--- config.mk ---
export PLATFORM = asap7
export DESIGN_NAME = gin_bus_sequencer
export DESIGN_NICKNAME = d
export VERILOG_FILES = /design/src/rtl/gin_pkg.sv /design/src/rtl/gin_issue_slot.sv /design/src/rtl/gin_bus_sequencer.sv
export SDC_FILE = /design/constraint.sdc
export NUM_CORES = 1
export LEC_CHECK = 0
export BUFFER_PORTS_ARGS = -buffer_cell BUFx3_ASAP7_75t_R
export CORE_MARGIN = 1.5
export CORE_UTILIZATION = 47
export CORNER = TC
export DETAILED_ROUTE_END_ITERATION = 10
export MAX_ROUTING_LAYER = M5
export PLACE_DENSITY = 0.78
export SLEW_MARGIN = 10
export SYNTH_ARGS = -nofsm -noshare
export SYNTH_HDL_FRONTEND = slang
export SYNTH_HIERARCHICAL = 1
export SYNTH_MINIMUM_KEEP_SIZE = 0
export SYNTH_SLANG_ARGS = --single-unit
--- constraint.sdc ---
# times in ps, capacitances in fF
create_clock -name clk -period 280 [get_ports clk]
set_clock_uncertainty 5 [all_clocks]
set_input_delay 56 -clock clk [delete_from_list [all_inputs] [get_ports clk]]
set_output_delay 56 -clock clk [all_outputs]
set_load 5 [all_outputs]
--- src/rtl/gin_pkg.sv ---
// Shared definitions for the row multicast bus sequencer: controller states
// and the field layout of the {enable, tag, value} bus word.
package gin_pkg;

  localparam int GIN_ID_LEN    = 5;
  localparam int GIN_VALUE_LEN = 32;

  // Bus word layout, LSB first: value, then tag, then the enable bit on top.
  localparam int GIN_VALUE_LSB = 0;
  localparam int GIN_TAG_LSB   = GIN_VALUE_LEN;
  localparam int GIN_EN_BIT    = GIN_VALUE_LEN + GIN_ID_LEN;
  localparam int GIN_BUS_W     = GIN_EN_BIT + 1;

  typedef enum logic [1:0] {
    UNCFG = 2'd0,
    LOAD  = 2'd1,
    RUN   = 2'd2,
    DRAIN = 2'd3
  } gin_state_e;

endpackage

--- src/rtl/gin_issue_slot.sv ---
// Single-entry valid/ready register that holds the value currently offered
// on the multicast bus.
module gin_issue_slot
  import gin_pkg::*;
#(
  parameter int ID_LEN    = GIN_ID_LEN,
  parameter int VALUE_LEN = GIN_VALUE_LEN
) (
  input  logic                        clk,
  input  logic                        rst,
  input  logic                        i_load,
  input  logic [ID_LEN-1:0]           i_tag,
  input  logic [VALUE_LEN-1:0]        i_value,
  input  logic                        i_bus_ready,
  output logic                        o_valid,
  output logic                        o_xfer,
  output logic [VALUE_LEN+ID_LEN:0]   o_bus_word
);

  logic                 r_valid;
  logic [ID_LEN-1:0]    r_tag;
  logic [VALUE_LEN-1:0] r_value;

  // A load takes priority over a drain so that a simultaneous transfer and
  // accept replaces the entry without a bubble. An emptied slot is zeroed so
  // the bus never shows stale tag/value bits.
  always_ff @(posedge clk) begin
    if (rst) begin
      r_valid <= 1'b0;
      r_tag   <= '0;
      r_value <= '0;
    end else if (i_load) begin
      r_valid <= 1'b1;
      r_tag   <= i_tag;
      r_value <= i_value;
    end else if (r_valid && i_bus_ready) begin
      r_valid <= 1'b0;
      r_tag   <= '0;
      r_value <= '0;
    end
  end

  assign o_valid    = r_valid;
  assign o_xfer     = r_valid && i_bus_ready;
  assign o_bus_word = {r_valid, r_tag, r_value};

endmodule

--- src/rtl/gin_bus_sequencer.sv ---
// Owns one row multicast bus: shifts MASTER_NUMS PE IDs into the scan chain,
// then issues tagged values onto the bus through a single registered slot.
module gin_bus_sequencer
  import gin_pkg::*;
#(
  parameter int MASTER_NUMS = 14,
  parameter int ID_LEN      = GIN_ID_LEN,
  parameter int VALUE_LEN   = GIN_VALUE_LEN,
  parameter int CNT_LEN     = 16
) (
  input  logic                        clk,
  input  logic                        rst,
  input  logic                        i_cfg_start,
  input  logic                        i_cfg_id_valid,
  output logic                        o_cfg_id_ready,
  input  logic [ID_LEN-1:0]           i_cfg_id,
  output logic                        o_cfg_done,
  input  logic                        i_in_valid,
  output logic                        o_in_ready,
  input  logic [ID_LEN-1:0]           i_in_tag,
  input  logic [VALUE_LEN-1:0]        i_in_value,
  output logic [VALUE_LEN+ID_LEN:0]   o_bus_enable_tag_value,
  input  logic                        i_bus_ready,
  output logic                        o_set_id,
  output logic [ID_LEN-1:0]           o_id_scan_in,
  output logic                        o_configured,
  output logic [CNT_LEN-1:0]          o_xfer_count
);

  localparam int                LCNT_W   = $clog2(MASTER_NUMS + 1);
  localparam logic [LCNT_W-1:0] LOAD_MAX = LCNT_W'(MASTER_NUMS);
  localparam logic [LCNT_W-1:0] LAST_IDX = LCNT_W'(MASTER_NUMS - 1);

  gin_state_e          r_state;
  logic [LCNT_W-1:0]   r_load_cnt;
  logic                r_set_id;
  logic [ID_LEN-1:0]   r_id_scan_in;
  logic                r_cfg_done;
  logic [CNT_LEN-1:0]  r_xfer_count;

  logic                w_slot_v;
  logic                w_xfer;
  logic                w_accept;
  logic                w_id_accept;

  assign o_cfg_id_ready = (r_state == LOAD) && (r_load_cnt < LOAD_MAX);
  assign w_id_accept    = o_cfg_id_ready && i_cfg_id_valid;

  // Only RUN may refill the slot; DRAIN lets the pending beat leave but
  // holds the upstream stream off while the chain is about to be reloaded.
  assign o_in_ready = (r_state == RUN) && (!w_slot_v || i_bus_ready);
  assign w_accept   = i_in_valid && o_in_ready;

  gin_issue_slot #(
    .ID_LEN    (ID_LEN),
    .VALUE_LEN (VALUE_LEN)
  ) u_slot (
    .clk         (clk),
    .rst         (rst),
    .i_load      (w_accept),
    .i_tag       (i_in_tag),
    .i_value     (i_in_value),
    .i_bus_ready (i_bus_ready),
    .o_valid     (w_slot_v),
    .o_xfer      (w_xfer),
    .o_bus_word  (o_bus_enable_tag_value)
  );

  // Controller FSM with the registered scan-chain drive. cfg_done is raised
  // on the same edge as the final shift so it lines up with the last set_id.
  always_ff @(posedge clk) begin
    if (rst) begin
      r_state      <= UNCFG;
      r_load_cnt   <= '0;
      r_set_id     <= 1'b0;
      r_id_scan_in <= '0;
      r_cfg_done   <= 1'b0;
    end else begin
      r_set_id     <= w_id_accept;
      r_id_scan_in <= w_id_accept ? i_cfg_id : '0;
      r_cfg_done   <= w_id_accept && (r_load_cnt == LAST_IDX);

      case (r_state)
        UNCFG: begin
          if (i_cfg_start) begin
            r_state    <= LOAD;
            r_load_cnt <= '0;
          end
        end
        LOAD: begin
          if (w_id_accept) begin
            r_load_cnt <= r_load_cnt + 1'b1;
            if (r_load_cnt == LAST_IDX) begin
              r_state <= RUN;
            end
          end
        end
        RUN: begin
          // An accept on the same cycle as cfg_start still lands in the slot,
          // so it too must be drained before reloading.
          if (i_cfg_start) begin
            if (w_slot_v || w_accept) begin
              r_state <= DRAIN;
            end else begin
              r_state    <= LOAD;
              r_load_cnt <= '0;
            end
          end
        end
        DRAIN: begin
          if (!w_slot_v || i_bus_ready) begin
            r_state    <= LOAD;
            r_load_cnt <= '0;
          end
        end
        default: begin
          r_state <= UNCFG;
        end
      endcase
    end
  end

  always_ff @(posedge clk) begin
    if (rst) begin
      r_xfer_count <= '0;
    end else if (w_xfer) begin
      r_xfer_count <= r_xfer_count + 1'b1;
    end
  end

  assign o_set_id     = r_set_id;
  assign o_id_scan_in = r_id_scan_in;
  assign o_cfg_done   = r_cfg_done;
  assign o_configured = (r_state == RUN);
  assign o_xfer_count = r_xfer_count;

endmodule

==> out/metrics.csv, run 1 <==
metric;value;unit
status;finished clean;
die_h;12.9;um
dp_slack;-2.61;ps
critPathBufInv;2;
drv_cap;0;
yosysTopAreaCellShare;42.6;%
drt_drc_violations_left;0;
ys_seq_area_share;42.6;%
worstHoldPathCells;3;
internal_power;0.000392;W
netlist_area;45.9;um2
synth-xor-area-share;2.89;%
r2r_end;o_xfer_count[15];
drt_iter0_markers;66;
insertion_delay;62;ps
cp_cell_sequence;INVx5 -> AND2x4 -> INVx3 -> OR5x1 -> OR5x1 -> XNOR2x1 -> AND2x4;
die_w;12.9;um
power;0.000505;W
layout_setup_ws;1.85;ps
path_depth;7;
crit_family;simple AND/OR/NAND/NOR gates;
stdcell_area;59.6;um2
worst-endpoint-arrival;328;ps
ys_top_cells_by_area;DFFHQNx1 43%, AND2x2 10%, OA211x2 9.4%, OA21x2 8.9%, INVx1 7.0%;
track_usage;9.80;%
critPathRequiredTime;329;ps
power.leakage;71.3;nW
synth_seq_cells;67;
maxSlewViolCount;0;
cp-start-kind;flip-flop;
final_antenna_net_count;0;
dpl.hpwl;738;um
wl_m3;444;um
p_comb_share;7.3;%
r2r_start;u_slot/o_valid;
place_area;56.6;um2
setup_viol;0;
hold_viol;0;
power_frac_seq;56.0;%
hp-class;input pin to flip-flop;
ir_drop;2.95;mV
cts_root_buffer;BUFx2;
die_area;166;um2
slew_headroom;67.4;%
clk_path_buf_depth;2;
start_util;48.0;%
rows;36;
ys_warn_count;33;
critPathMaxStageDelay;71;ps
core;95.5;um2
period_share;99.3;%
reg2reg_slack;2;ps
postSynthCellCount;366;
yosys.area_share.simple;19.5;%
synth_compound_area_share;21.8;%
drive_above_1_share;60.6;%
wl;1030;um
htree_levels;3;
grt_overflow_total;0;
wl_m2;415;um
ioPinCount;112;
finalSetupTns;0;ps
synth_top_area_cell;DFFHQNx1;
power_switching;0.000113;W
syn_nets;414;
cts_tree;built;
grt_pass1_wl;1630;um
rsz0062_at_grt;true;
worstSetupStartpoint;u_slot/o_valid;
m4WireLength;101;um
reg2reg_depth;7;
viasPerCell;6.26;
firstDrtPassIters;3;
swShare;22.4;%
crit_fanout;6;
cp-end-kind;flip-flop;
portBuffers;111;
area_delta_synth_final;29.8;%
crit_end;o_xfer_count[15];
grt_max_degree;39;
max_freq;3.60;GHz
num_vias;3568;
synth_comb_area_leader;compound AO/OA/AOI/OAI gates;
syn_avg_cell_area;0.125;um2
avgRoutedWirePerCell;1.80;um
cts.clk_slew.worst_paths;32;ps
slowest_stage;DFFHQNx1;
path_class;flip-flop to flip-flop;
grt_pass1_vias;3402;
p_per_area;8480;nW/um2
cts_buffers;9;
finalNetCount;542;
diodes;0;
min_period;278;ps
synthAdderAreaFrac;0;%
power_frac_clock;36.7;%
yosysUniqueCellTypes;29;
clock_sinks;67;
place_congestion;0.592;
tightestPinTransition;104;ps
==> area by class of cell <==
class                      count  area (um2)
fill                         499        36.0
multi-input combinational    199        20.5
sequential                    67        19.5
timing repair buffer         141        12.4
inverter                      76        3.51
tap                           72        2.10
clock buffer                  15        1.53
==> Yosys cell counts (all sizes together) <==
master and count:
AND2 54, OR5 2, AO221 1, NAND2 5, AND3 19, XNOR2 8, AND4 2, INV 76
OA211 37, NOR2 1, OR3 6, OR2 3, OR4 6, AOI21 1, OAI21 4, AO21 6
AO32 3, DFFHQN 67, BUF 24, OA21 40, NOR3 1
==> cell families (layout without fill, tap and decap cells) <==
group / Yosys count / in the layout
buffers and inverters: 100 / 232
DFF: 67 / 67
AOI/OAI and AO/OA: 92 / 92
and+or+nand+nor: 99 / 99
xor gates and xnor gates: 8 / 8
==> state kept, by name (all words and copies together), names as in the netlist <==
| register | flops |
|---|---|
| o_id_scan_in | 5 |
| o_cfg_done | 1 |
| r_load_cnt | 4 |
| o_set_id | 1 |
| u_slot/o_valid | 1 |
| u_slot/r_value | 32 |
| o_xfer_count | 16 |
| u_slot/r_tag | 5 |
| r_state | 2 |
==> what timing repair did <==
item,in CTS,in global routing
gates resized for setup,4,4
endpoints found under the hold margin,6,0
setup buffers,3,6
setup endpoints to repair,12,44
hold buffers,6,0
pin swaps,6,6
==> routing by layer <==
metal	GRT usage [%]	part of all wire [%]
M2	17.4	40
M3	13.1	43
M4	2.86	9.8
M5	3.76	6.5
M6	-	0
M7	-	0
==> layout by cell type, fill, tap and decap left out, drive strengths merged, types with 4 or more instances in the layout <==
master | Yosys | routed
BUF | 24 | 156
INV | 76 | 76
DFFHQN | 67 | 67
AND2 | 54 | 54
OA21 | 40 | 40
OA211 | 37 | 37
AND3 | 19 | 19
XNOR2 | 8 | 8
OR3 | 6 | 6
OR4 | 6 | 6
AO21 | 6 | 6
NAND2 | 5 | 5
OAI21 | 4 | 4
==> power by group through the flow <==
stage | logic (W) | registers [W] | clock network (W)
floorplan | 0.0000189 | 0.000296 | 0
global placement | 0.0000343 | 0.000296 | 0
detailed placement | 0.0000344 | 0.000296 | 0
CTS | 0.0000364 | 0.000283 | 0.000187
global route | 0.0000385 | 0.000283 | 0.000197
finish | 0.0000367 | 0.000283 | 0.000185
==> metrics by stage <==
stage	hold slack (ps)	instances	utilization, %
after global routing	8.07	570	62.4
final	14.2	570	62.4
after CTS	10.3	564	61.7
after detailed placement	66.1	540	59.2
after floorplan	48.1	366	-
after global placement	65.1	540	59.2
==> tightest hold or removal path, cell delays in order <==
cell and delay (ps):
BUFx2 14, BUFx3 18, NOR2x1 11
==> how the worst min path moves through the flow <==
stage | startpoint | end | slack [ps]
after global placement | o_xfer_count[14] | o_xfer_count[14] | 65
after detailed placement | o_xfer_count[14] | o_xfer_count[14] | 66
after floorplan | rst | o_xfer_count[9] | 48
after global routing | rst | o_xfer_count[9] | 8
final | rst | o_xfer_count[9] | 14
after CTS | rst | o_xfer_count[9] | 10
Power figures use the tool's default switching activity.
==> run 2: changes to the inputs <==
PLACE_DENSITY = default   (was 0.78)
PLACE_DENSITY_LB_ADDON = 0.05   (was default)
==> out/metrics.csv, run 2 (synthesis results as in run 1) <==
metric;value;unit;change
maxSlewViolCount;0;;unchanged
cp-start-kind;flip-flop;;unchanged
status;finished clean;;unchanged
p_comb_share;7.2;%;was 7.3%
drive_above_1_share;60.8;%;was 60.6%
wl;994;um;was 1030 um
clock_sinks;67;;unchanged
critPathMaxStageDelay;71;ps;about the same
path_class;flip-flop to flip-flop;;unchanged
cp_cell_sequence;INVx5 -> BUFx6f -> NAND2x2 -> AND3x1 -> INVx4 -> OA211x2 -> OA21x2;;was INVx5 -> AND2x4 -> INVx3 -> OR5x1 -> OR5x1 -> XNOR2x1 -> AND2x4
ir_drop;3.02;mV;was 2.95 mV
finalSetupTns;0;ps;unchanged
area_delta_synth_final;29.8;%;about the same
htree_levels;3;;unchanged
final_common_cell;BUFx3;;unchanged
period_share;97.6;%;was 99.3%
grt_overflow_total;0;;unchanged
cts_root_buffer;BUFx2;;unchanged
rows;36;;unchanged
drt_iter0_markers;80;;was 66
swShare;22.2;%;was 22.4%
slew_headroom;70.7;%;was 67.4%
num_vias;3517;;was 3568
worst-endpoint-arrival;327;ps;was 328 ps
clk_path_buf_depth;2;;unchanged
p_per_area;8480;nW/um2;about the same
firstDrtPassIters;4;;was 3
rsz0062_at_grt;true;;unchanged
top_register;u_slot/r_value;;unchanged
die_area;166;um2;unchanged
start_util;48.0;%;unchanged
hp-class;input pin to flip-flop;;unchanged
final_antenna_net_count;0;;unchanged
drv_cap;0;;unchanged
die_w;12.9;um;unchanged
use_m2;16.2;%;was 17.4%
ioPinCount;112;;unchanged
min_period;273;ps;was 278 ps
core;95.5;um2;unchanged
setup_viol;0;;unchanged
grt_max_degree;39;;unchanged
utilization;62.3;%;was 62.4%
cts_buffers;9;;unchanged
layout_common_cells;130 x BUFx3, 69 x INVx1, 67 x DFFHQNx1, 51 x AND2x2, 40 x OA21x2;;was 132 x BUFx3, 70 x INVx1, 67 x DFFHQNx1, 51 x AND2x2, 40 x OA21x2
power_switching;0.000112;W;was 0.000113 W
dpl.hpwl;712;um;was 738 um
max_freq;3.66;GHz;was 3.60 GHz
diodes;0;;unchanged
internal_power;0.000393;W;was 0.000392 W
cts.clk_slew.worst_paths;32;ps;about the same
grt_pass1_vias;3288;;was 3402
place_congestion;0.535;;was 0.592
insertion_delay;61;ps;was 62 ps
slowest_stage;DFFHQNx1;;unchanged
finalNetCount;541;;was 542
dpl.cell_count;543;;was 540
hold_viol;0;;unchanged
die_h;12.9;um;unchanged
power_frac_seq;56.1;%;was 56.0%
power.leakage;71.1;nW;was 71.3 nW
grt_pass1_wl;1560;um;was 1630 um
power_frac_clock;36.7;%;about the same
tightestPinTransition;93.8;ps;was 104 ps
cp-end-kind;flip-flop;;unchanged
grt.busiest_layer;M2;;unchanged
largest_register_ffs;32;;unchanged
avgRoutedWirePerCell;1.74;um;was 1.80 um
critPathRequiredTime;334;ps;was 329 ps
drt_drc_violations_left;0;;unchanged
cts_tree;built;;unchanged
grtUsagem4;2.69;%;was 2.86%
stdcell_count;570;;unchanged
grt.m3_usage;13.1;%;about the same
track_usage;9.62;%;was 9.80%
viasPerCell;6.17;;was 6.26
n_fill_cell;540;;was 499
portBuffers;111;;unchanged
crit_fanout;37;;was 6
## run 2: metrics by stage
step | setup slack (ps) | area [um2] | hold slack (ps) | power, W
floorplan | -8.49 | 46.0 | 48.1 | 0.000315
global placement | 4.51 | 56.8 | 64.4 | 0.000331
detailed placement | 5.24 | 56.8 | 64.6 | 0.000331
CTS | 0.503 | 59.3 | 10.3 | 0.000509
global route | -4.64 | 59.6 | 6.58 | 0.000520
finish | 6.73 | 59.6 | 13.4 | 0.000505
## run 2: worst max-delay path: cells and delay by family (launching register included)
| family | cells | cell delay, ps |
|---|---|---|
| flip-flops | 1 | 71 |
| AO/OA/AOI/OAI | 2 | 78 |
| buffers and inverters | 3 | 57 |
| AND/OR/NAND/NOR | 2 | 50 |
## run 2: per-layer routing
metal  wire (um)  vias to the layer above  part of all wire [%]
M7             0                        -                     0
M6             0                        0                     0
M5            86                        0                   8.7
M4            81                       78                   8.1
M3           431                      225                    43
M2           394                     1779                    40
M1             -                     1435                     -
## run 2: worst paths after layout
check	startpoint	to	slack, ps	depth (start not counted)
hold / removal	rst	o_xfer_count[9]	13	3
setup reg to reg	u_slot/o_valid	u_slot/r_value[23]	7	7
hold reg to reg	o_xfer_count[12]	o_xfer_count[12]	64	2
setup / recovery	u_slot/o_valid	u_slot/r_value[23]	7	7
## run 2: cell type report
cell class | instances | area, um2 | area share (%)
clock buffers | 16 | 1.56 | 2.62
inverters | 76 | 3.53 | 5.92
multi-input cells | 199 | 20.5 | 34.4
flip-flops and latches | 67 | 19.5 | 32.8
well taps | 72 | 2.10 | 3.53
repair buffers | 140 | 12.4 | 20.8
## run 2: repair_timing
action                                  4_1_cts  5_1_grt
hold buffers                                  6        0
gates resized for setup                       5        5
setup buffers                                 3        2
endpoints found under the setup margin        9       39
pin swaps                                     2        3
hold endpoints to repair                      6        0
## run 2: power by group through the flow
stage | combinational (W) | clock (W) | sequential [W]
4_1_cts | 0.0000368 | 0.000189 | 0.000283
6_report | 0.0000366 | 0.000185 | 0.000283
2_1_floorplan | 0.0000189 | 0 | 0.000296
3_5_place_dp | 0.0000350 | 0 | 0.000296
5_1_grt | 0.0000385 | 0.000198 | 0.000283
3_3_place_gp | 0.0000350 | 0 | 0.000296
